===== src/rtl/speed_pkg.sv =====
// Shared types and default constants for the game-speed tick generator.
package speed_pkg;

  localparam int unsigned LEVEL_W              = 3;
  localparam int unsigned BASE_HALF_DEF        = 12_500_000;
  localparam int unsigned BOOST_PERIODS_DEF    = 16;
  localparam int unsigned COOLDOWN_PERIODS_DEF = 32;

  typedef enum logic [1:0] {
    IDLE     = 2'd0,
    BOOST    = 2'd1,
    COOLDOWN = 2'd2
  } boost_state_t;

  // Larger of two unsigned constants, used for counter sizing.
  function automatic int unsigned max_u(input int unsigned a, input int unsigned b);
    return (a > b) ? a : b;
  endfunction

endpackage


===== src/rtl/speed_tick_gen_if.sv =====
// Level/boost request inputs and rate/boost status outputs of the tick generator.
interface speed_tick_gen_if;

  logic [speed_pkg::LEVEL_W-1:0] level;
  logic                          boost_req;
  logic                          speed_out;
  logic                          tick;
  logic                          boost_en;
  logic                          boost_ready;

  modport master (
    output level, boost_req,
    input  speed_out, tick, boost_en, boost_ready
  );

  modport slave (
    input  level, boost_req,
    output speed_out, tick, boost_en, boost_ready
  );

endinterface


===== src/rtl/speed_divider.sv =====
// Level-controlled clock divider producing a flop-driven square wave and a rise tick.
module speed_divider
  import speed_pkg::*;
#(
  parameter int unsigned BASE_HALF = BASE_HALF_DEF
) (
  input  logic               clk,
  input  logic               rst_n,
  input  logic [LEVEL_W-1:0] level,
  output logic               speed_out,
  output logic               tick
);

  // Half-period is stored minus one so BASE_HALF itself never needs an extra bit.
  localparam int unsigned CNT_W = $clog2(BASE_HALF);

  // Half-period minus one for a given level; never below a one-cycle half period.
  function automatic logic [CNT_W-1:0] half_m1_of(input logic [LEVEL_W-1:0] lvl);
    int unsigned h;
    h = BASE_HALF >> lvl;
    if (h == 0) h = 1;
    return CNT_W'(h - 1);
  endfunction

  logic [CNT_W-1:0] cnt;
  logic [CNT_W-1:0] half_m1_q;
  logic [CNT_W-1:0] half_m1_live;
  logic [CNT_W-1:0] half_m1_eff;
  logic             armed;
  logic             wrap_c;

  // Until the first edge after reset the live level defines the half period.
  always_comb begin
    half_m1_live = half_m1_of(level);
    half_m1_eff  = armed ? half_m1_q : half_m1_live;
    wrap_c       = (cnt == half_m1_eff);
  end

  // Counter, toggle flop and rise tick; level is only latched at toggle boundaries.
  always_ff @(posedge clk or negedge rst_n) begin
    if (!rst_n) begin
      cnt       <= '0;
      half_m1_q <= '0;
      armed     <= 1'b0;
      speed_out <= 1'b0;
      tick      <= 1'b0;
    end else begin
      armed <= 1'b1;
      tick  <= 1'b0;
      if (wrap_c) begin
        cnt       <= '0;
        speed_out <= ~speed_out;
        tick      <= ~speed_out;
        half_m1_q <= half_m1_live;
      end else begin
        cnt <= cnt + CNT_W'(1);
        if (!armed) half_m1_q <= half_m1_live;
      end
    end
  end

endmodule


===== src/rtl/speed_tick_gen.sv =====
// Game-speed rate source: level-controlled divider plus boost/cooldown timer.
module speed_tick_gen
  import speed_pkg::*;
#(
  parameter int unsigned BASE_HALF        = BASE_HALF_DEF,
  parameter int unsigned BOOST_PERIODS    = BOOST_PERIODS_DEF,
  parameter int unsigned COOLDOWN_PERIODS = COOLDOWN_PERIODS_DEF
) (
  input  logic             clk,
  input  logic             rst_n,
  speed_tick_gen_if.slave  bus
);

  localparam int unsigned PCNT_W = $clog2(max_u(BOOST_PERIODS, COOLDOWN_PERIODS) + 1);

  logic              tick;
  boost_state_t      state, state_nxt;
  logic [PCNT_W-1:0] pcnt, pcnt_nxt;
  logic              boost_en_q;
  logic              boost_ready_q;

  speed_divider #(
    .BASE_HALF (BASE_HALF)
  ) u_div (
    .clk       (clk),
    .rst_n     (rst_n),
    .level     (bus.level),
    .speed_out (bus.speed_out),
    .tick      (tick)
  );

  assign bus.tick        = tick;
  assign bus.boost_en    = boost_en_q;
  assign bus.boost_ready = boost_ready_q;

  // Boost next-state: requests only honoured in IDLE, phases measured in ticks.
  always_comb begin
    state_nxt = state;
    pcnt_nxt  = pcnt;
    case (state)
      IDLE: begin
        if (bus.boost_req) begin
          state_nxt = BOOST;
          pcnt_nxt  = '0;
        end
      end
      BOOST: begin
        if (tick) begin
          if (pcnt == PCNT_W'(BOOST_PERIODS - 1)) begin
            state_nxt = COOLDOWN;
            pcnt_nxt  = '0;
          end else begin
            pcnt_nxt = pcnt + PCNT_W'(1);
          end
        end
      end
      COOLDOWN: begin
        if (tick) begin
          if (pcnt == PCNT_W'(COOLDOWN_PERIODS - 1)) begin
            state_nxt = IDLE;
            pcnt_nxt  = '0;
          end else begin
            pcnt_nxt = pcnt + PCNT_W'(1);
          end
        end
      end
      default: begin
        state_nxt = IDLE;
        pcnt_nxt  = '0;
      end
    endcase
  end

  // State, period count and status flops decoded from the upcoming state.
  always_ff @(posedge clk or negedge rst_n) begin
    if (!rst_n) begin
      state         <= IDLE;
      pcnt          <= '0;
      boost_en_q    <= 1'b0;
      boost_ready_q <= 1'b1;
    end else begin
      state         <= state_nxt;
      pcnt          <= pcnt_nxt;
      boost_en_q    <= (state_nxt == BOOST);
      boost_ready_q <= (state_nxt == IDLE);
    end
  end

endmodule


===== src/flat_wrapper.sv =====
// flat-port wrapper written by rule: the top's interface ports become plain ports
module speed_tick_gen_flat import speed_pkg::*;
#(
  parameter int unsigned BASE_HALF        = BASE_HALF_DEF,
  parameter int unsigned BOOST_PERIODS    = BOOST_PERIODS_DEF,
  parameter int unsigned COOLDOWN_PERIODS = COOLDOWN_PERIODS_DEF
)
  (clk, rst_n, bus_level, bus_boost_req, bus_speed_out, bus_tick, bus_boost_en, bus_boost_ready);
  speed_tick_gen_if bus_i ();
  input  logic clk;
  input  logic rst_n;
  input wire logic [$bits(bus_i.level)-1:0] bus_level;
  input wire logic [$bits(bus_i.boost_req)-1:0] bus_boost_req;
  output wire logic [$bits(bus_i.speed_out)-1:0] bus_speed_out;
  output wire logic [$bits(bus_i.tick)-1:0] bus_tick;
  output wire logic [$bits(bus_i.boost_en)-1:0] bus_boost_en;
  output wire logic [$bits(bus_i.boost_ready)-1:0] bus_boost_ready;
  assign bus_i.level = bus_level;
  assign bus_i.boost_req = bus_boost_req;
  assign bus_speed_out = bus_i.speed_out;
  assign bus_tick = bus_i.tick;
  assign bus_boost_en = bus_i.boost_en;
  assign bus_boost_ready = bus_i.boost_ready;
  speed_tick_gen #(.BASE_HALF(BASE_HALF), .BOOST_PERIODS(BOOST_PERIODS), .COOLDOWN_PERIODS(COOLDOWN_PERIODS)) u_core (.clk(clk), .rst_n(rst_n), .bus(bus_i));
endmodule

===== config.mk =====
export PLATFORM = asap7
export DESIGN_NAME = speed_tick_gen_flat
export DESIGN_NICKNAME = d
export VERILOG_FILES = /design/src/rtl/speed_pkg.sv /design/src/rtl/speed_tick_gen_if.sv /design/src/rtl/speed_divider.sv /design/src/rtl/speed_tick_gen.sv /design/src/flat_wrapper.sv
export SDC_FILE = /design/constraint.sdc
export NUM_CORES = 1
export LEC_CHECK = 0
export ABC_CLOCK_PERIOD_IN_PS = 874
export BUFFER_PORTS_ARGS = -buffer_cell BUFx2_ASAP7_75t_R
export CAP_MARGIN = 40
export CORE_UTILIZATION = 34
export CORNER = BC
export CTS_BUF_LIST = BUFx8_ASAP7_75t_R BUFx16f_ASAP7_75t_R
export DETAILED_ROUTE_END_ITERATION = 12
export SYNTH_ARGS = -nofsm -noshare
export SYNTH_HDL_FRONTEND = slang
export SYNTH_HIERARCHICAL = 1
export SYNTH_MINIMUM_KEEP_SIZE = 0
export SYNTH_SLANG_ARGS = --single-unit

===== constraint.sdc =====
# times in ps, capacitances in fF
create_clock -name clk -period 874 [get_ports clk]
set_input_delay 0 -clock clk [delete_from_list [all_inputs] [get_ports clk]]
set_output_delay 0 -clock clk [all_outputs]
set_load 5 [all_outputs]

===== asap7_excerpts/config.mk =====
# Some lines of asap7/config.mk
# The design's config.mk overrides what is set with ?=.
export DONT_USE_CELLS          = *x1p*_ASAP7* *xp*_ASAP7*
export DONT_USE_CELLS          += SDF* ICG*
export MIN_ROUTING_LAYER       ?= M2
export MIN_CLK_ROUTING_LAYER   ?= M4
export MAX_ROUTING_LAYER       ?= M7

===== asap7_excerpts/tech.lef =====
# Some lines of asap7/lef/asap7_tech_1x_201209.lef
LAYER M2
  TYPE ROUTING ;
  DIRECTION HORIZONTAL ;
  WIDTH 0.018 ;
  PITCH 0.045 0.036 ;
END M2
LAYER M3
  TYPE ROUTING ;
  DIRECTION VERTICAL ;
  PITCH 0.036 ;
  WIDTH 0.018 ;
END M3
LAYER M4
  TYPE ROUTING ;
  DIRECTION HORIZONTAL ;
  PITCH 0.048 ;
  WIDTH 0.024 ;
END M4
LAYER M5
  TYPE ROUTING ;
  DIRECTION VERTICAL ;
  PITCH 0.048 ;
  WIDTH 0.024 ;
END M5
LAYER M6
  TYPE ROUTING ;
  DIRECTION HORIZONTAL ;
  PITCH 0.064 ;
  WIDTH 0.032 ;
END M6
LAYER M7
  TYPE ROUTING ;
  DIRECTION VERTICAL ;
  PITCH 0.064 ;
  WIDTH 0.032 ;
  TYPE ROUTING ;
  DIRECTION VERTICAL ;
END M7
# Some lines of asap7/lef/asap7sc7p5t_28_R_1x_220121a.lef
SITE asap7sc7p5t
  CLASS CORE ;
  SIZE 0.054 BY 0.270 ;
END asap7sc7p5t

===== asap7_excerpts/setRC.tcl =====
# Some lines of asap7/setRC.tcl
# Resistance in kohm and capacitance in fF, per um of wire. Final timing uses extracted values instead.
set_layer_rc -layer M2 -resistance 4.62311E-02 -capacitance 1.84542E-01
set_layer_rc -layer M3 -resistance 3.63251E-02 -capacitance 1.53955E-01
set_layer_rc -layer M4 -resistance 2.03083E-02 -capacitance 1.89434E-01
set_layer_rc -layer M5 -resistance 1.93005E-02 -capacitance 1.71593E-01
set_layer_rc -layer M6 -resistance 1.18619E-02 -capacitance 1.76146E-01
set_layer_rc -layer M7 -resistance 1.25311E-02 -capacitance 1.47030E-01
set_wire_rc -signal -resistance 3.23151E-02 -capacitance 1.73323E-01
set_wire_rc -clock -resistance 5.13971E-02 -capacitance 1.44549E-01

===== asap7_excerpts/cells.lib =====
/* An excerpt, not the whole library; the values are those that the flow read. It holds, for a
   selection of cell families, the type with the most total area after synthesis of run 1. It also
   covers part of the worst setup path after synthesis of run 1. Delay tables are given for some
   arcs of that path, cut to the rows and columns near its slews and loads. Units and nominal
   conditions, the same in each file, are given once. Everything else is left out. */
/* asap7/lib/NLDM/asap7sc7p5t_AO_RVT_FF_nldm_211120.lib.gz */
library (asap7sc7p5t_AO_RVT_FF_nldm_211120) {
  delay_model : table_lookup;
  capacitive_load_unit (1,ff);
  leakage_power_unit : "1pW";
  time_unit : "1ps";
  voltage_unit : "1V";
  input_threshold_pct_fall : 50;
  input_threshold_pct_rise : 50;
  nom_temperature : 0;
  nom_voltage : 0.77;
  output_threshold_pct_fall : 50;
  output_threshold_pct_rise : 50;
  slew_lower_threshold_pct_fall : 10;
  slew_lower_threshold_pct_rise : 10;
  slew_upper_threshold_pct_fall : 90;
  slew_upper_threshold_pct_rise : 90;
  operating_conditions (PVT_0P77V_0C) {
    process : 1;
    temperature : 0;
    voltage : 0.77;
  }
  cell (AO21x1_ASAP7_75t_R) {
    area : 0.08748;
    leakage_power () {
      value : 82.0151;
    }
    pin (Y) {
      direction : output;
      function : "(A1 * A2) + (B)";
    }
    pin (A1) {
      direction : input;
      capacitance : 0.620008;
    }
    pin (A2) {
      direction : input;
      capacitance : 0.634173;
    }
    pin (B) {
      direction : input;
      capacitance : 0.634463;
    }
  }
}
/* asap7/lib/NLDM/asap7sc7p5t_SIMPLE_RVT_FF_nldm_211120.lib.gz */
library (asap7sc7p5t_SIMPLE_RVT_FF_nldm_250407) {
  lu_table_template (delay_template_7x7) {
    variable_1 : input_net_transition;
    variable_2 : total_output_net_capacitance;
  }
  cell (AND2x2_ASAP7_75t_R) {
    area : 0.08748;
    cell_leakage_power : 91.3895;
    leakage_power () {
      value : 91.3895;
    }
    pin (Y) {
      direction : output;
      function : "(A * B)";
      timing () {
        related_pin : "B";
        timing_sense : positive_unate;
        timing_type : combinational;
        cell_rise (delay_template_7x7) {
          index_1 ("5, 10, 20");
          index_2 ("1.44, 2.88");
          values ( \
            "14.5526, 17.064", \
            "16.0074, 18.5079", \
            "18.674, 21.1732" \
          );
        }
      }
    }
    pin (A) {
      direction : input;
      capacitance : 0.565527;
    }
    pin (B) {
      direction : input;
      capacitance : 0.577011;
    }
  }
  cell (NAND2x1_ASAP7_75t_R) {
    area : 0.08748;
    cell_leakage_power : 73.0228;
    leakage_power () {
      value : 73.0228;
    }
    pin (Y) {
      direction : output;
      function : "(!A) + (!B)";
    }
    pin (A) {
      direction : input;
      capacitance : 1.07898;
    }
    pin (B) {
      direction : input;
      capacitance : 1.08055;
    }
  }
  cell (OR3x2_ASAP7_75t_R) {
    area : 0.10206;
    pin (Y) {
      direction : output;
      function : "(A) + (B) + (C)";
      timing () {
        related_pin : "C";
        timing_sense : positive_unate;
        timing_type : combinational;
        cell_fall (delay_template_7x7) {
          index_1 ("20, 40");
          index_2 ("1.44, 2.88, 5.76");
          values ( \
            "27.023, 29.9376, 34.6591", \
            "29.9781, 32.9546, 37.7433" \
          );
        }
      }
    }
    pin (A) {
      direction : input;
      capacitance : 0.654571;
    }
    pin (B) {
      direction : input;
      capacitance : 0.613134;
    }
    pin (C) {
      direction : input;
      capacitance : 0.643408;
    }
  }
  cell (OR5x1_ASAP7_75t_R) {
    area : 0.11664;
    pin (Y) {
      direction : output;
      function : "(A) + (B) + (C) + (D) + (E)";
      timing () {
        related_pin : "C";
        timing_sense : positive_unate;
        timing_type : combinational;
        cell_fall (delay_template_7x7) {
          index_1 ("10, 20, 40");
          index_2 ("2.88, 5.76");
          values ( \
            "39.0094, 47.5047", \
            "40.7989, 49.2955", \
            "44.1566, 52.6885" \
          );
        }
      }
    }
    pin (A) {
      direction : input;
      capacitance : 0.56734;
    }
    pin (B) {
      direction : input;
      capacitance : 0.522478;
    }
    pin (C) {
      direction : input;
      capacitance : 0.520474;
    }
    pin (D) {
      direction : input;
      capacitance : 0.52088;
    }
    pin (E) {
      direction : input;
      capacitance : 0.561649;
    }
  }
  cell (XNOR2x2_ASAP7_75t_R) {
    area : 0.16038;
    cell_leakage_power : 154.365;
    leakage_power () {
      value : 154.365;
    }
    pin (Y) {
      direction : output;
      function : "(A * B) + (!A * !B)";
    }
    pin (A) {
      direction : input;
      capacitance : 1.08224;
    }
    pin (B) {
      direction : input;
      capacitance : 1.01434;
    }
  }
  cell (XOR2x2_ASAP7_75t_R) {
    area : 0.16038;
    pin (Y) {
      direction : output;
      function : "(A * !B) + (!A * B)";
      timing () {
        related_pin : "B";
        timing_sense : non_unate;
        timing_type : combinational;
        cell_rise (delay_template_7x7) {
          index_1 ("10, 20");
          index_2 ("1.44, 2.88");
          values ( \
            "25.3921, 28.0178", \
            "28.3523, 30.9757" \
          );
        }
      }
    }
    pin (A) {
      direction : input;
      capacitance : 0.995826;
    }
    pin (B) {
      direction : input;
      capacitance : 1.08174;
    }
  }
}
/* asap7/lib/NLDM/asap7sc7p5t_SEQ_RVT_FF_nldm_220123.lib */
library (asap7sc7p5t_SEQ_RVT_FF_nldm_220123) {
  lu_table_template (delay_template_7x7) {
    variable_1 : input_net_transition;
    variable_2 : total_output_net_capacitance;
  }
  cell (DFFASRHQNx1_ASAP7_75t_R) {
    area : 0.37908;
    leakage_power () {
      value : 190.671;
    }
    pin (QN) {
      direction : output;
      function : "IQN";
      timing () {
        related_pin : "CLK";
        timing_sense : non_unate;
        timing_type : rising_edge;
        cell_fall (delay_template_7x7) {
          index_1 ("5, 10");
          index_2 ("2.88, 5.76");
          values ( \
            "46.7566, 56.3899", \
            "48.2945, 57.9249" \
          );
        }
      }
    }
    pin (CLK) {
      direction : input;
      capacitance : 0.503152;
    }
    pin (D) {
      direction : input;
      capacitance : 0.623429;
    }
    pin (RESETN) {
      direction : input;
      capacitance : 0.802909;
    }
    pin (SETN) {
      direction : input;
      capacitance : 1.16446;
    }
    ff (IQN,IQNN) {
      clear : "!SETN";
      clocked_on : "CLK";
      next_state : "!D";
      preset : "!RESETN";
    }
  }
}

Yosys cells after proc, flatten, opt, wreduce, memory -nomap -nowiden
Cells that the tools add are included.
{"block": "word_totals", "word_cells": 44, "regBits": 61, "out_inout_bits": 4}
{"block": "op_classes", "eq_ne": 9, "shift": 1, "add_sub_neg": 3, "n_reduce_logical": 4, "n_bitwise": 1, "n_mux": 17}
{"cell": "24-bit 2-to-1 mux", "n": 4}
{"cell": "32-bit logical NOT", "n": 1}
{"cell": "24-bit by 3-bit right shift with 32-bit output (first input constant)", "n": 1}
{"cell": "6-bit 2-to-1 mux", "n": 5}
{"cell": "24-bit by 1-bit adder with 24-bit output (second input constant)", "n": 1}
{"cell": "24-bit equality test", "n": 1}
{"cell": "24-bit by 1-bit subtractor with 24-bit output (second input constant)", "n": 1}
{"cell": "6-bit one-hot mux with 3 select lines", "n": 1}
{"cell": "2-bit 2-to-1 mux", "n": 5}
{"cell": "6-bit by 1-bit adder with 6-bit output (second input constant)", "n": 1}
{"cell": "6-bit by 4-bit equality test with 1-bit output (second input constant)", "n": 1}
{"cell": "6-bit by 5-bit equality test with 1-bit output (second input constant)", "n": 1}
{"cell": "2-bit != test (second input constant)", "n": 3}
{"cell": "2-bit one-hot mux with 3 select lines", "n": 1}
{"cell": "2-bit by 1-bit equality test with 1-bit output (second input constant)", "n": 2}
{"cell": "2-bit logical NOT", "n": 2}
{"cell": "3-bit AND reduction", "n": 1}
{"cell": "2-bit equality test (second input constant)", "n": 1}
{"cell": "1-bit 2-to-1 mux", "n": 1}
{"cell": "1-bit inverter", "n": 1}

Longest topological paths before layout
Gate-level depths: netlist of run 1.
{"block": "depth", "ltp_word": 7, "mapped_depth": 12, "mapped_depth_nobuf": 8}

Hierarchy
Netlist of run 1, hierarchy kept.
{"mod": "speed_divider", "instances": 1, "area_per_inst_um2": 46.627, "cells_per_inst": 320, "seq_area_each_um2": 19.333}
{"mod": "speed_tick_gen", "instances": 1, "area_per_inst_um2": 8.661, "cells_per_inst": 64, "seq_area_each_um2": 3.412}

Worst setup path after synthesis of run 1
Ideal clock, no wire load.
{"block": "synth_path", "path_type": "flip-flop to flip-flop", "start": "register u_core.u_div.cnt[2]", "end": "register u_core.u_div.cnt[22]", "arrival_time_ps": 313.7, "slack_ps": 545.6, "synth_period_minus_slack_ps": 328.4, "path_stages_with_launch": 9, "path_buffers": 0, "setup_ps": 14.7, "path_cell_list": "DFFASRHQNx1 > OR5x1 > OR5x1 > OR5x1 > OR3x2 > OR3x1 > OR2x2 > XOR2x2 > AND2x2"}
{"block": "synth_between", "elab_chain_len": 2}
{"element": "from (decl)", "line_no": "speed_divider.sv:25", "rtl": "logic [CNT_W-1:0] cnt;"}
{"element": "from (signal assigned)", "line_no": "speed_divider.sv:56", "rtl": "cnt <= cnt + CNT_W'(1);"}
{"element": "24-bit by 1-bit adder with 24-bit output or 24-bit equality test (tied branches)", "line_no": "speed_divider.sv:56, speed_divider.sv:36"}
{"element": "24-bit 2-to-1 mux (*)", "line_no": "speed_divider.sv:50", "rtl": "if (wrap_c) begin"}
Every way passes the cells marked *; elsewhere a longest branch is shown, timed or not.
A chain may end at the register's enable or synchronous reset.

Worst setup path after layout of run 1
{"block": "layout_path", "start": "register u_core.u_div.armed", "end": "register u_core.u_div.cnt[19]"}
{"block": "layout_between", "elab_chain_len": 3}
{"element": "from (decl)", "line_no": "speed_divider.sv:29", "rtl": "logic armed;"}
{"element": "from (signal assigned)", "line_no": "speed_divider.sv:44", "rtl": "armed <= 1'b0;"}
{"element": "from (signal assigned)", "line_no": "speed_divider.sv:48", "rtl": "armed <= 1'b1;"}
{"element": "24-bit 2-to-1 mux"}
{"element": "24-bit equality test", "line_no": "speed_divider.sv:36", "rtl": "wrap_c = (cnt == half_m1_eff);"}
{"element": "24-bit 2-to-1 mux", "line_no": "speed_divider.sv:50"}
Every way passes these cells.

Use of the excerpt's cells after synthesis of run 1
{"cell_type": "DFFASRHQNx1", "n": 60, "area_um2": 22.745}
{"cell_type": "AO21x1", "n": 32, "area_um2": 2.799}
{"cell_type": "AND2x2", "n": 29, "area_um2": 2.537}
{"cell_type": "XNOR2x2", "n": 13, "area_um2": 2.085}
{"cell_type": "XOR2x2", "n": 13, "area_um2": 2.085}
{"cell_type": "NAND2x1", "n": 21, "area_um2": 1.837}
{"cell_type": "OR5x1", "n": 3, "area_um2": 0.350}
{"cell_type": "OR3x2", "n": 1, "area_um2": 0.102}
{"cell_type": "other types (31)", "n": 212, "area_um2": 20.747}
{"cell_type": "total", "n": 384, "area_um2": 55.287}

Slew, load and delay along the worst setup path after synthesis of run 1
Ideal clock, no wire load.
{"block": "synth_launch", "path_type": "flip-flop to flip-flop", "launch_clk_at_ps": 0.0}
{"cell_type": "DFFASRHQNx1", "pins": "CLK->QN", "edges": "rise->fall", "input_slew_ps": 0.0, "load_fF": 5.13, "cell_delay_ps": 52.7, "t_out_ps": 52.7}
{"cell_type": "OR5x1", "pins": "C->Y", "edges": "fall->fall", "input_slew_ps": 37.5, "load_fF": 3.92, "cell_delay_ps": 46.8, "t_out_ps": 99.6}
{"cell_type": "OR5x1", "pins": "D->Y", "edges": "fall->fall", "input_slew_ps": 27.8, "load_fF": 3.96, "cell_delay_ps": 46.2, "t_out_ps": 145.8}
{"cell_type": "OR5x1", "pins": "E->Y", "edges": "fall->fall", "input_slew_ps": 28.0, "load_fF": 3.40, "cell_delay_ps": 44.6, "t_out_ps": 190.4}
{"cell_type": "OR3x2", "pins": "C->Y", "edges": "fall->fall", "input_slew_ps": 25.2, "load_fF": 5.28, "cell_delay_ps": 34.7, "t_out_ps": 225.1}
{"cell_type": "OR3x1", "pins": "B->Y", "edges": "fall->fall", "input_slew_ps": 20.1, "load_fF": 2.25, "cell_delay_ps": 27.5, "t_out_ps": 252.5}
{"cell_type": "OR2x2", "pins": "B->Y", "edges": "fall->fall", "input_slew_ps": 16.3, "load_fF": 3.40, "cell_delay_ps": 22.8, "t_out_ps": 275.4}
{"cell_type": "XOR2x2", "pins": "B->Y", "edges": "fall->rise", "input_slew_ps": 13.1, "load_fF": 0.58, "cell_delay_ps": 24.7, "t_out_ps": 300.1}
{"cell_type": "AND2x2", "pins": "B->Y", "edges": "rise->rise", "input_slew_ps": 6.8, "load_fF": 0.62, "cell_delay_ps": 13.7, "t_out_ps": 313.7}
{"block": "synth_path_end", "arrival_time_ps": 313.7, "required_time_ps": 859.3, "slack_ps": 545.6}

==> results of run 1 <==
where the power goes:
group	leakage (nW)	internal (mW)	switching, mW
clock network	1.85	0.0551	0.0435
logic	23.4	0.0164	0.0196
registers	6.68	0.0763	0.00206
total	31.9	0.148	0.0651
area by class of cell:
cell class	count	area, um^2
clock inverter	6	0.467
tap	92	2.68
multi-input combinational	272	29.4
fill	780	95.1
timing repair buffer	20	1.74
sequential	60	22.7
inverter	24	1.05
tie	61	2.67
clock buffer	10	1.75
routing by layer:
layer | routed length [um] | global-route usage | share of wire
M2 | 424 | 0.145 | 0.41
M3 | 531 | 0.124 | 0.51
M4 | 71 | 0.0213 | 0.068
M6 | 0 | 0 | 0
M7 | 0 | 0 | 0
M5 | 16 | 0.0149 | 0.015
Yosys cell counts, types with 4 or more instances:
cell,instances
OA21x2,12
BUFx2,24
OAI21x1,13
OR3x1,20
AND2x2,29
NOR3x1,4
AOI21x1,9
INVx1,24
AND4x1,4
DFFASRHQNx1,60
AND5x1,4
AO21x1,32
AND3x1,29
XOR2x2,13
NOR2x1,14
XNOR2x2,13
OR2x2,9
NAND2x1,21
AOI211x1,9
AOI22x1,6
OA211x2,9
kinds of logic after synthesis:
kind of cell,count (synthesis)
AND/OR/NAND/NOR,145
other,2
AO/OA/AOI/OAI,101
flip-flops,60
buffers and inverters,50
XOR/XNOR,26
worst paths after layout:
kind / endpoint / slack, ps / depth (start not counted)
max: u_core/u_div/cnt[19]$_DFF_PN0_ / 361 / 10
min: u_core/u_div/half_m1_q[22]$_DFF_PN0_ / 3 / 3
max reg2reg: u_core/u_div/cnt[19]$_DFF_PN0_ / 361 / 10
min reg2reg: u_core/u_div/tick$_DFF_PN0_ / 44 / 1
max in group asynchronous: u_core/bus.boost_ready$_DFF_PN1_ / 822 / 5
min in group asynchronous: u_core/u_div/cnt[21]$_DFF_PN0_ / 4 / 5
through the flow:
stage,power (mW),util,cell area (um^2)
finish,0.213,0.397,62.5
global route,0.220,0.397,62.5
CTS,0.215,0.397,62.5
detailed placement,0.115,0.379,59.7
global placement,0.114,0.377,59.4
floorplan,0.110,-,57.9
repair_timing:
action | CTS | global route
setup buffers | 0 | 0
hold buffers | 8 | 0
endpoints found under the hold margin | 27 | 0
gates resized for setup | 0 | 0
layout by cell type (no fill, tap or decap), types with 2 or more instances in the layout:
master / instances
BUFx8: 10
OR4x1: 2
DFFASRHQNx1: 60
AO21x1: 32
INVx3: 3
NOR3x1: 4
AO22x1: 2
OR3x1: 20
AND2x2: 29
XNOR2x2: 13
AOI211x1: 9
OR5x1: 3
BUFx2: 17
OAI22x1: 2
AND3x1: 29
AND4x1: 4
OAI21x1: 13
AND5x1: 4
OR2x2: 9
AOI22x1: 6
AO221x1: 3
INVx1: 24
TIEHIx1: 61
AOI21x1: 9
OA21x2: 12
XOR2x2: 13
OA211x2: 9
NAND2x1: 21
NOR2x1: 14
BUFx3: 2
sequential cells by signal, summed over array words and instances (netlist names):
register	cells
u_core/u_div/half_m1_q	24
u_core/bus.boost_ready	1
u_core/state	2
u_core/u_div/speed_out	1
u_core/u_div/armed	1
u_core/u_div/cnt	24
u_core/pcnt	6
u_core/u_div/tick	1
worst register-to-register path: cells and delay by family (launching register included):
kind	cells	stage delay, ps
flip-flops	1	39
buffers and inverters	3	175
AND/OR/NAND/NOR	6	247
AO/OA/AOI/OAI	1	46
==> run_summary.xml, run 1 <==
<?xml version="1.0" encoding="UTF-8"?>
<metrics>
  <group name="status">
    <metric name="run_status" unit="">completed</metric>
  </group>
  <group name="drt">
    <metric name="first_iter_violations" unit="">173</metric>
    <metric name="drt_drc_violations_left" unit="">0</metric>
    <metric name="drt_first_pass_iters" unit="">4</metric>
    <metric name="via_count" unit="">3728</metric>
    <metric name="drtAntennaViolNets" unit="">0</metric>
    <metric name="via_per_inst" unit="">6.84</metric>
    <metric name="drt-total-wl" unit="um">1040</metric>
    <metric name="drt-wirelength-per-cell" unit="um">1.92</metric>
  </group>
  <group name="synth">
    <metric name="yosys.cell_types.count" unit="">39</metric>
    <metric name="library_cell_with_the_largest_summed_area_after_synthesis" unit="">DFFASRHQNx1</metric>
    <metric name="post_synth_xor_area_fraction" unit="">0.0754</metric>
    <metric name="synth_ff_type" unit="">DFFASRHQNx1</metric>
    <metric name="yosysTopAreaCellShare" unit="">0.411</metric>
    <metric name="synthArstFlopShare" unit="">1.00</metric>
    <metric name="post_synth_fa_ha_maj_area_fraction" unit="">0</metric>
    <metric name="yosysWarnings" unit="">34</metric>
    <metric name="simple_gate_portion_of_the_synthesized_area" unit="">0.244</metric>
    <metric name="netlist_instances" unit="">384</metric>
    <metric name="post_synth_main_area_contributors" unit="">DFFASRHQNx1 41%, AO21x1 5.1%, AND2x2 4.6%</metric>
    <metric name="main_combinational_cell_family_by_area_after_synthesis" unit="">simple AND/OR/NAND/NOR gates</metric>
    <metric name="ys_seq_area_frac" unit="">0.411</metric>
    <metric name="synth_compound_area_frac" unit="">0.213</metric>
    <metric name="syn_area_per_cell" unit="um^2">0.144</metric>
    <metric name="syn_std_cell_area" unit="um^2">55.3</metric>
    <metric name="synth_seq_cells" unit="">60</metric>
  </group>
  <group name="timing">
    <metric name="final.min_clock_period" unit="ps">513</metric>
    <metric name="grt_setup_unrepaired" unit="">false</metric>
    <metric name="worst-slew-pin-transition" unit="ps">140</metric>
    <metric name="finalSetupViolCount" unit="">0</metric>
    <metric name="hold_viol" unit="">0</metric>
    <metric name="worst_hold_slack" unit="ps">2.74</metric>
    <metric name="setup_ws" unit="ps">361</metric>
    <metric name="slew_violations" unit="">0</metric>
    <metric name="max-slew-margin-rel" unit="">0.561</metric>
    <metric name="finClkSkew" unit="ps">2.81</metric>
    <metric name="fin_tns_setup" unit="ps">0</metric>
    <metric name="max_clock_freq" unit="MHz">1950</metric>
    <metric name="final_cycle_utilization_of_the_critical_path" unit="">0.587</metric>
  </group>
  <group name="worst_hold_path">
    <metric name="hold_path.class" unit="">input pin to register</metric>
    <metric name="min-delay-start" unit="">bus_level[2]</metric>
  </group>
  <group name="clock_tree">
    <metric name="htreeDepth" unit="">3</metric>
    <metric name="cts-buffers-inserted" unit="">9</metric>
    <metric name="tritoncts" unit="">built</metric>
    <metric name="clock_path_buffers" unit="">2</metric>
    <metric name="clkLatencyLatePin" unit="ps">41</metric>
    <metric name="clock_sinks" unit="">60</metric>
    <metric name="cts-root-buf" unit="">BUFx8</metric>
    <metric name="clkTransAtPathRegs" unit="ps">12</metric>
  </group>
  <group name="global_route">
    <metric name="globalRouteTotalUtil" unit="">0.0628</metric>
    <metric name="grt_first_pass_wirelength" unit="um">1700</metric>
    <metric name="globalRoute.totalOverflow" unit="">0</metric>
    <metric name="first_global_vias" unit="">3436</metric>
    <metric name="pin_count_of_the_biggest_net_entering_global_routing" unit="">39</metric>
  </group>
  <group name="worst_setup_path">
    <metric name="library_cell_appearing_most_often_on_the_critical_path" unit="">BUFx3</metric>
    <metric name="cp_slowest_stage_delay" unit="ps">76</metric>
    <metric name="crit_chain" unit="">BUFx3 &gt; INVx1 &gt; OR3x1 &gt; NAND3x1 &gt; AND5x1 &gt; AND4x1 &gt; AND3x1 &gt; NAND2x1 &gt; BUFx3 &gt; OA211x2</metric>
    <metric name="cp_data_arrival_time" unit="ps">548</metric>
    <metric name="worst_ep_required_time" unit="ps">909</metric>
    <metric name="crit_type" unit="">register to register</metric>
    <metric name="critical_path_buf_inv_count" unit="">3</metric>
    <metric name="critical-path-slowest-cell" unit="">INVx1</metric>
    <metric name="timing.rr.start" unit="">u_core/u_div/armed$_DFF_PN0_</metric>
    <metric name="setup.worst_path.end_class" unit="">register</metric>
    <metric name="crit_path_max_fanout" unit="">38</metric>
    <metric name="critPathLaunch" unit="">u_core/u_div/armed$_DFF_PN0_</metric>
    <metric name="worst_path_dominant_cell_family" unit="">simple AND/OR/NAND/NOR gates</metric>
    <metric name="critical_path.startpoint_type" unit="">register</metric>
  </group>
  <group name="layout">
    <metric name="antenna_cells_inserted" unit="">0</metric>
    <metric name="count_of_non_filler_cells_in_the_finished_layout" unit="">545</metric>
    <metric name="num-nets-final" unit="">454</metric>
    <metric name="area_delta_synth_final" unit="%">13.1</metric>
    <metric name="drive_above_1_share" unit="">0.285</metric>
  </group>
  <group name="pwr">
    <metric name="power_per_cell_area" unit="nW/um^2">3410</metric>
    <metric name="p_leak" unit="nW">31.9</metric>
    <metric name="irDropWorstVdd" unit="V">0.00103</metric>
  </group>
  <group name="floorplanning">
    <metric name="fp.dieArea" unit="um^2">218</metric>
    <metric name="die_height" unit="um">14.8</metric>
    <metric name="initial_core_util" unit="">0.351</metric>
    <metric name="io_pins" unit="">10</metric>
    <metric name="die-width" unit="um">14.8</metric>
    <metric name="placement_rows" unit="">46</metric>
    <metric name="core_area" unit="um^2">158</metric>
  </group>
  <group name="placed_design">
    <metric name="weighted_congestion_reported_at_the_end_of_routability_driven_placement" unit="">0.546</metric>
    <metric name="numPortBuffers" unit="">9</metric>
    <metric name="detailedPlacementHpwl" unit="um">740</metric>
    <metric name="placedCellCount" unit="">521</metric>
    <metric name="detailedPlace.worstSlack" unit="ps">373</metric>
  </group>
  <group name="flow_run">
    <metric name="max_cap_viol_count" unit="">0</metric>
  </group>
</metrics>
Note: power is estimated with default switching activity, not from simulation.
==> run 2: changes to the inputs <==
--- a/config.mk
+++ b/config.mk
@@ -5,7 +5,7 @@
 export SDC_FILE = /design/constraint.sdc
 export NUM_CORES = 1
 export LEC_CHECK = 0
-export ABC_CLOCK_PERIOD_IN_PS = 874
+export ABC_CLOCK_PERIOD_IN_PS = 470
 export BUFFER_PORTS_ARGS = -buffer_cell BUFx2_ASAP7_75t_R
 export CAP_MARGIN = 40
 export CORE_UTILIZATION = 34
==> constraint.sdc (replaced) <==
# times in ps, capacitances in fF
create_clock -name clk -period 470 [get_ports clk]
set_input_delay 0 -clock clk [delete_from_list [all_inputs] [get_ports clk]]
set_output_delay 0 -clock clk [all_outputs]
set_load 5 [all_outputs]
==> run_summary.xml, run 2 (same netlist as run 1, synthesis figures left out) <==
<?xml version="1.0" encoding="UTF-8"?>
<metrics>
  <group name="floorplanning">
    <metric name="core_area" unit="um^2">158</metric>
    <metric name="die-width" unit="um">14.8</metric>
    <metric name="placement_rows" unit="">46</metric>
    <metric name="io_pins" unit="">10</metric>
    <metric name="fp.dieArea" unit="um^2">218</metric>
    <metric name="initial_core_util" unit="">0.351</metric>
    <metric name="die_height" unit="um">14.8</metric>
  </group>
  <group name="drt">
    <metric name="drt_first_pass_iters" unit="">3</metric>
    <metric name="routed-wl-m4" unit="um">82</metric>
    <metric name="drt-total-wl" unit="um">1080</metric>
    <metric name="via_count" unit="">3820</metric>
    <metric name="drt_drc_violations_left" unit="">0</metric>
    <metric name="drtAntennaViolNets" unit="">0</metric>
    <metric name="first_iter_violations" unit="">50</metric>
    <metric name="drt-wirelength-per-cell" unit="um">1.97</metric>
    <metric name="m2Wirelength" unit="um">443</metric>
    <metric name="m3WireLength" unit="um">541</metric>
    <metric name="via_per_inst" unit="">6.96</metric>
  </group>
  <group name="layout">
    <metric name="post-route-cell-area" unit="um^2">62.6</metric>
    <metric name="most-common-layout-cells" unit="">61 x TIEHIx1, 60 x DFFASRHQNx1, 32 x AO21x1</metric>
    <metric name="mostFrequentLayoutCell" unit="">TIEHIx1</metric>
    <metric name="area_delta_synth_final" unit="%">13.2</metric>
    <metric name="n_fill_cell" unit="">751</metric>
    <metric name="regArea" unit="um^2">22.7</metric>
    <metric name="post-route-util" unit="">0.397</metric>
    <metric name="combined_area_of_the_multi_input_logic_cells" unit="um^2">29.4</metric>
    <metric name="count_of_non_filler_cells_in_the_finished_layout" unit="">549</metric>
    <metric name="registers_with_the_highest_flip_flop_counts" unit="">u_core/u_div/cnt (24), u_core/u_div/half_m1_q (24), u_core/pcnt (6)</metric>
    <metric name="num-nets-final" unit="">459</metric>
    <metric name="antenna_cells_inserted" unit="">0</metric>
    <metric name="drive_above_1_share" unit="">0.287</metric>
  </group>
  <group name="global_route">
    <metric name="grt_first_pass_wirelength" unit="um">1720</metric>
    <metric name="globalRouteTotalUtil" unit="">0.0644</metric>
    <metric name="globalRoute.totalOverflow" unit="">0</metric>
    <metric name="pin_count_of_the_biggest_net_entering_global_routing" unit="">38</metric>
    <metric name="first_global_vias" unit="">3382</metric>
  </group>
  <group name="worst_setup_path">
    <metric name="r2r_end" unit="">u_core/u_div/cnt[19]$_DFF_PN0_</metric>
    <metric name="cp_data_arrival_time" unit="ps">392</metric>
    <metric name="timing.reg2reg.setup_slack" unit="ps">113</metric>
    <metric name="worstRegToRegCells" unit="">10</metric>
    <metric name="timing.rr.start" unit="">u_core/u_div/armed$_DFF_PN0_</metric>
    <metric name="worst_ep_required_time" unit="ps">505</metric>
    <metric name="critPathLaunch" unit="">u_core/u_div/armed$_DFF_PN0_</metric>
    <metric name="crit_type" unit="">register to register</metric>
    <metric name="critical_path.startpoint_type" unit="">register</metric>
    <metric name="worst_setup_path_endpoint" unit="">u_core/u_div/cnt[19]$_DFF_PN0_</metric>
    <metric name="crit_path_max_fanout" unit="">37</metric>
    <metric name="setup.worst_path.end_class" unit="">register</metric>
  </group>
  <group name="timing">
    <metric name="worst-slew-pin-transition" unit="ps">133</metric>
    <metric name="finalSetupViolCount" unit="">0</metric>
    <metric name="final_cycle_utilization_of_the_critical_path" unit="">0.760</metric>
    <metric name="finClkSkew" unit="ps">2.30</metric>
    <metric name="hold_viol" unit="">0</metric>
    <metric name="max_clock_freq" unit="MHz">2800</metric>
    <metric name="fin_tns_setup" unit="ps">0</metric>
    <metric name="slew_violations" unit="">0</metric>
    <metric name="grt_setup_unrepaired" unit="">false</metric>
    <metric name="max-slew-margin-rel" unit="">0.585</metric>
    <metric name="final.min_clock_period" unit="ps">357</metric>
  </group>
  <group name="worst_hold_path">
    <metric name="worst_hold_path.num_cells" unit="">5</metric>
    <metric name="hold_path.class" unit="">input pin to register</metric>
  </group>
  <group name="clock_tree">
    <metric name="cts-buffers-inserted" unit="">9</metric>
    <metric name="clkTransAtPathRegs" unit="ps">11</metric>
    <metric name="post-cts-setup-buffers" unit="">0</metric>
    <metric name="clock_sinks" unit="">60</metric>
    <metric name="clkLatencyLatePin" unit="ps">40</metric>
    <metric name="clock_path_buffers" unit="">2</metric>
    <metric name="cts-root-buf" unit="">BUFx8</metric>
    <metric name="tritoncts" unit="">built</metric>
    <metric name="htreeDepth" unit="">3</metric>
  </group>
  <group name="pwr">
    <metric name="irDropWorstVdd" unit="V">0.00213</metric>
    <metric name="power_per_cell_area" unit="nW/um^2">6260</metric>
    <metric name="p_leak" unit="nW">32.0</metric>
  </group>
  <group name="placed_design">
    <metric name="placedCellCount" unit="">524</metric>
    <metric name="place_area" unit="um^2">59.7</metric>
    <metric name="numPortBuffers" unit="">9</metric>
    <metric name="weighted_congestion_reported_at_the_end_of_routability_driven_placement" unit="">0.549</metric>
    <metric name="detailedPlacementHpwl" unit="um">761</metric>
  </group>
  <group name="status">
    <metric name="run_status" unit="">completed</metric>
  </group>
  <group name="flow_run">
    <metric name="max_cap_viol_count" unit="">0</metric>
  </group>
</metrics>
-- run 2: changes by cell type in the layout (fill, tap and decap cells not counted) --
cell / change
INVx2: +1
INVx1: +2
BUFx16f: -1
INVx4: -1
BUFx2: +2
BUFx8: +1
INVx3: -3
BUFx3: +4
INVx5: -1
-- run 2: power breakdown --
part	internal (mW)	switching [mW]
logic	0.0301	0.0368
clock network	0.107	0.0714
registers	0.142	0.00392
-- run 2: repair_timing --
| action | 4_1_cts | 5_1_grt |
|---|---|---|
| gates resized for setup | 0 | 0 |
| hold buffers | 10 | 0 |
| endpoints found under the hold margin | 32 | 0 |
-- run 2: through the flow --
stage                     total power, mW  hold slack [ps]  worst slack, ps
final                               0.392             4.02              113
after global placement              0.214             17.8              119
after detailed placement            0.213             18.4              119
after CTS                           0.395             1.77              116
after floorplan                     0.204            -25.8              142
after global routing                0.405             3.85              104
-- run 2: worst min path at each step --
stage	startpoint	endpoint	slack, ps
after global placement	rst_n	u_core/u_div/cnt[19]$_DFF_PN0_	18
after detailed placement	rst_n	u_core/u_div/cnt[19]$_DFF_PN0_	18
after global routing	bus_boost_req	u_core/state[0]$_DFF_PN0_	4
after floorplan	rst_n	u_core/bus.boost_ready$_DFF_PN1_	-26
after CTS	bus_boost_req	u_core/state[0]$_DFF_PN0_	2
final	bus_boost_req	u_core/state[0]$_DFF_PN0_	4
-- run 2: per-layer routing --
layer / track usage / share of wire / vias to the layer above
M2: 0.152 / 0.41 / 2231
M1: - / - / 1410
M6: 0 / 0 / 0
M7: 0 / 0 / -
M3: 0.124 / 0.50 / 163
M5: 0.0154 / 0.015 / 0
M4: 0.0230 / 0.076 / 16
-- run 2: final cells by class --
cell class                 count  share of cell area
sequential                    60               0.363
clock buffer                  11              0.0307
clock inverter                 4             0.00326
tie                           61              0.0426
tap                           92              0.0429
inverter                      24              0.0168
timing repair buffer          25              0.0305
multi-input combinational    272               0.470
-- run 2: worst max-delay path: stages, from the launching register on --
cell and delay (ps):
DFFASRHQNx1 42, BUFx3 42, NOR2x1 19, AO21x1 22, XOR2x2 26, AND5x1 26
AND4x1 22, AND3x1 46, NAND2x1 15, BUFx3 29, OA211x2 43
==> run 3: changes to the inputs <==
--- a/config.mk
+++ b/config.mk
@@ -5,7 +5,7 @@
 export SDC_FILE = /design/constraint.sdc
 export NUM_CORES = 1
 export LEC_CHECK = 0
-export ABC_CLOCK_PERIOD_IN_PS = 470
+export ABC_CLOCK_PERIOD_IN_PS = 334
 export BUFFER_PORTS_ARGS = -buffer_cell BUFx2_ASAP7_75t_R
 export CAP_MARGIN = 40
 export CORE_UTILIZATION = 34
==> constraint.sdc (replaced) <==
# times in ps, capacitances in fF
create_clock -name clk -period 334 [get_ports clk]
set_input_delay 0 -clock clk [delete_from_list [all_inputs] [get_ports clk]]
set_output_delay 0 -clock clk [all_outputs]
set_load 5 [all_outputs]
==> run_summary.xml, run 3 (same netlist as run 1, synthesis figures left out) <==
<?xml version="1.0" encoding="UTF-8"?>
<metrics>
  <group name="status">
    <metric name="run_status" unit="">completed</metric>
  </group>
  <group name="layout">
    <metric name="post-route-cell-area" unit="um^2">64.1</metric>
    <metric name="most-common-layout-cells" unit="">61 x TIEHIx1, 60 x DFFASRHQNx1, 32 x AO21x1</metric>
    <metric name="mostFrequentLayoutCell" unit="">TIEHIx1</metric>
    <metric name="area_delta_synth_final" unit="%">16.0</metric>
    <metric name="combined_area_of_the_multi_input_logic_cells" unit="um^2">29.4</metric>
    <metric name="antenna_cells_inserted" unit="">0</metric>
    <metric name="registers_with_the_highest_flip_flop_counts" unit="">u_core/u_div/cnt (24), u_core/u_div/half_m1_q (24), u_core/pcnt (6)</metric>
    <metric name="num-nets-final" unit="">470</metric>
    <metric name="drive_above_1_share" unit="">0.309</metric>
    <metric name="regArea" unit="um^2">22.7</metric>
    <metric name="count_of_non_filler_cells_in_the_finished_layout" unit="">561</metric>
    <metric name="n_fill_cell" unit="">771</metric>
  </group>
  <group name="clock_tree">
    <metric name="cts-buffers-inserted" unit="">9</metric>
    <metric name="clkTransAtPathRegs" unit="ps">11</metric>
    <metric name="cts-root-buf" unit="">BUFx8</metric>
    <metric name="clkLatencyLatePin" unit="ps">41</metric>
    <metric name="tritoncts" unit="">built</metric>
    <metric name="clock_path_buffers" unit="">2</metric>
    <metric name="post-cts-setup-buffers" unit="">0</metric>
    <metric name="ctsResizeCount" unit="">0</metric>
    <metric name="htreeDepth" unit="">3</metric>
    <metric name="clock_sinks" unit="">60</metric>
  </group>
  <group name="timing">
    <metric name="finalSetupViolCount" unit="">0</metric>
    <metric name="max-slew-margin-rel" unit="">0.748</metric>
    <metric name="worst-slew-pin-transition" unit="ps">80.8</metric>
    <metric name="hold_viol" unit="">0</metric>
    <metric name="fin_tns_setup" unit="ps">0</metric>
    <metric name="final_cycle_utilization_of_the_critical_path" unit="">0.908</metric>
    <metric name="finClkSkew" unit="ps">2.51</metric>
    <metric name="slew_violations" unit="">0</metric>
    <metric name="max_clock_freq" unit="MHz">3300</metric>
    <metric name="grt_setup_unrepaired" unit="">false</metric>
    <metric name="final.min_clock_period" unit="ps">303</metric>
  </group>
  <group name="placed_design">
    <metric name="place_area" unit="um^2">61.1</metric>
    <metric name="placedCellCount" unit="">536</metric>
    <metric name="weighted_congestion_reported_at_the_end_of_routability_driven_placement" unit="">0.556</metric>
    <metric name="detailedPlacementHpwl" unit="um">773</metric>
    <metric name="numPortBuffers" unit="">9</metric>
  </group>
  <group name="worst_setup_path">
    <metric name="critical-path-slowest-cell" unit="">DFFASRHQNx1</metric>
    <metric name="worst_ep_required_time" unit="ps">360</metric>
    <metric name="library_cell_appearing_most_often_on_the_critical_path" unit="">OR5x1</metric>
    <metric name="timing.reg2reg.setup_slack" unit="ps">31</metric>
    <metric name="critical_path.startpoint_type" unit="">register</metric>
    <metric name="worstRegToRegCells" unit="">8</metric>
    <metric name="cp_slowest_stage_delay" unit="ps">51</metric>
    <metric name="r2r_end" unit="">u_core/u_div/cnt[22]$_DFF_PN0_</metric>
    <metric name="crit_type" unit="">register to register</metric>
    <metric name="worst_path_dominant_cell_family" unit="">simple AND/OR/NAND/NOR gates</metric>
    <metric name="cp_data_arrival_time" unit="ps">330</metric>
    <metric name="timing.rr.start" unit="">u_core/u_div/cnt[3]$_DFF_PN0_</metric>
    <metric name="critical_path_buf_inv_count" unit="">0</metric>
    <metric name="crit_path_max_fanout" unit="">7</metric>
    <metric name="crit_chain" unit="">OR5x1 &gt; OR5x1 &gt; OR5x1 &gt; OR3x2 &gt; OR3x1 &gt; OR2x2 &gt; XOR2x2 &gt; AND2x2</metric>
    <metric name="setup.worst_path.end_class" unit="">register</metric>
  </group>
  <group name="drt">
    <metric name="via_count" unit="">3858</metric>
    <metric name="drt-total-wl" unit="um">1100</metric>
    <metric name="via_per_inst" unit="">6.88</metric>
    <metric name="first_iter_violations" unit="">83</metric>
    <metric name="drt_first_pass_iters" unit="">4</metric>
    <metric name="drt_drc_violations_left" unit="">0</metric>
    <metric name="drt-wirelength-per-cell" unit="um">1.96</metric>
    <metric name="drtAntennaViolNets" unit="">0</metric>
  </group>
  <group name="pwr">
    <metric name="irDropWorstVdd" unit="V">0.00233</metric>
    <metric name="power_per_cell_area" unit="nW/um^2">9000</metric>
    <metric name="p_leak" unit="nW">34.0</metric>
  </group>
  <group name="global_route">
    <metric name="grt_first_pass_wirelength" unit="um">1750</metric>
    <metric name="globalRouteTotalUtil" unit="">0.0646</metric>
    <metric name="pin_count_of_the_biggest_net_entering_global_routing" unit="">41</metric>
    <metric name="globalRoute.totalOverflow" unit="">0</metric>
    <metric name="first_global_vias" unit="">3438</metric>
  </group>
  <group name="floorplanning">
    <metric name="die_height" unit="um">14.8</metric>
    <metric name="die-width" unit="um">14.8</metric>
    <metric name="io_pins" unit="">10</metric>
    <metric name="core_area" unit="um^2">158</metric>
    <metric name="fp.dieArea" unit="um^2">218</metric>
    <metric name="placement_rows" unit="">46</metric>
    <metric name="initial_core_util" unit="">0.351</metric>
  </group>
  <group name="worst_hold_path">
    <metric name="min-delay-start" unit="">bus_boost_req</metric>
    <metric name="hold_path.class" unit="">input pin to register</metric>
    <metric name="worstHoldEndpoint" unit="">u_core/state[0]$_DFF_PN0_</metric>
    <metric name="worst_hold_path.num_cells" unit="">5</metric>
  </group>
  <group name="flow_run">
    <metric name="max_cap_viol_count" unit="">0</metric>
  </group>
</metrics>
==> run 3: cell type report <==
class                      instances  share of cell area
tie                               61              0.0416
sequential                        60               0.355
multi-input combinational        272               0.459
clock inverter                     4             0.00409
inverter                          24              0.0164
tap                               92              0.0418
clock buffer                      12              0.0327
timing repair buffer              36              0.0496
==> run 3: how the worst max path moves through the flow <==
stage / startpoint / to / slack [ps] / cells past startpoint
2_1_floorplan: u_core/u_div/cnt[2]$_DFF_PN0_ / u_core/u_div/cnt[22]$_DFF_PN0_ / 6 / 8
6_report: u_core/u_div/cnt[3]$_DFF_PN0_ / u_core/u_div/cnt[22]$_DFF_PN0_ / 31 / 8
3_5_place_dp: u_core/u_div/cnt[3]$_DFF_PN0_ / u_core/u_div/cnt[22]$_DFF_PN0_ / 34 / 8
4_1_cts: u_core/u_div/cnt[3]$_DFF_PN0_ / u_core/u_div/cnt[22]$_DFF_PN0_ / 33 / 8
5_1_grt: u_core/u_div/armed$_DFF_PN0_ / u_core/u_div/cnt[19]$_DFF_PN0_ / 25 / 10
3_3_place_gp: u_core/u_div/cnt[3]$_DFF_PN0_ / u_core/u_div/cnt[22]$_DFF_PN0_ / 37 / 8
==> run 3: power by group <==
part	total, mW	switching (mW)	internal [mW]
logic	0.0960	0.0519	0.0441
clock network	0.275	0.109	0.166
registers	0.205	0.00550	0.200
==> run 3: worst min-delay path, cell delays in order <==
cell and delay [ps]:
BUFx2 10, BUFx2 12, BUFx2 13, INVx1 7, AOI211x1 12
==> run 3: stage by stage <==
stage                     power [mW]  worst slack [ps]   util  hold WS [ps]
after detailed placement       0.303              34.3  0.388          11.7
after global placement         0.301              36.9  0.386          21.4
after CTS                      0.581              32.9  0.407         0.806
after floorplan                0.287              5.59      -         -25.8
after global routing           0.594              24.8  0.407          1.61
final                          0.577              30.7  0.407          2.53
==> run 3: repair_timing <==
item                                    4_1_cts  5_1_grt
hold endpoints to repair                     26        0
hold buffers                                  9        0
endpoints found under the setup margin        0        0
==> run 3: metal layers <==
layer,global-route usage,routed length [um],up-vias
M1,-,-,1433
M2,0.151,455,2259
M6,0,0,0
M4,0.0183,63,18
M7,0,0,-
M5,0.0181,18,0
M3,0.128,565,148
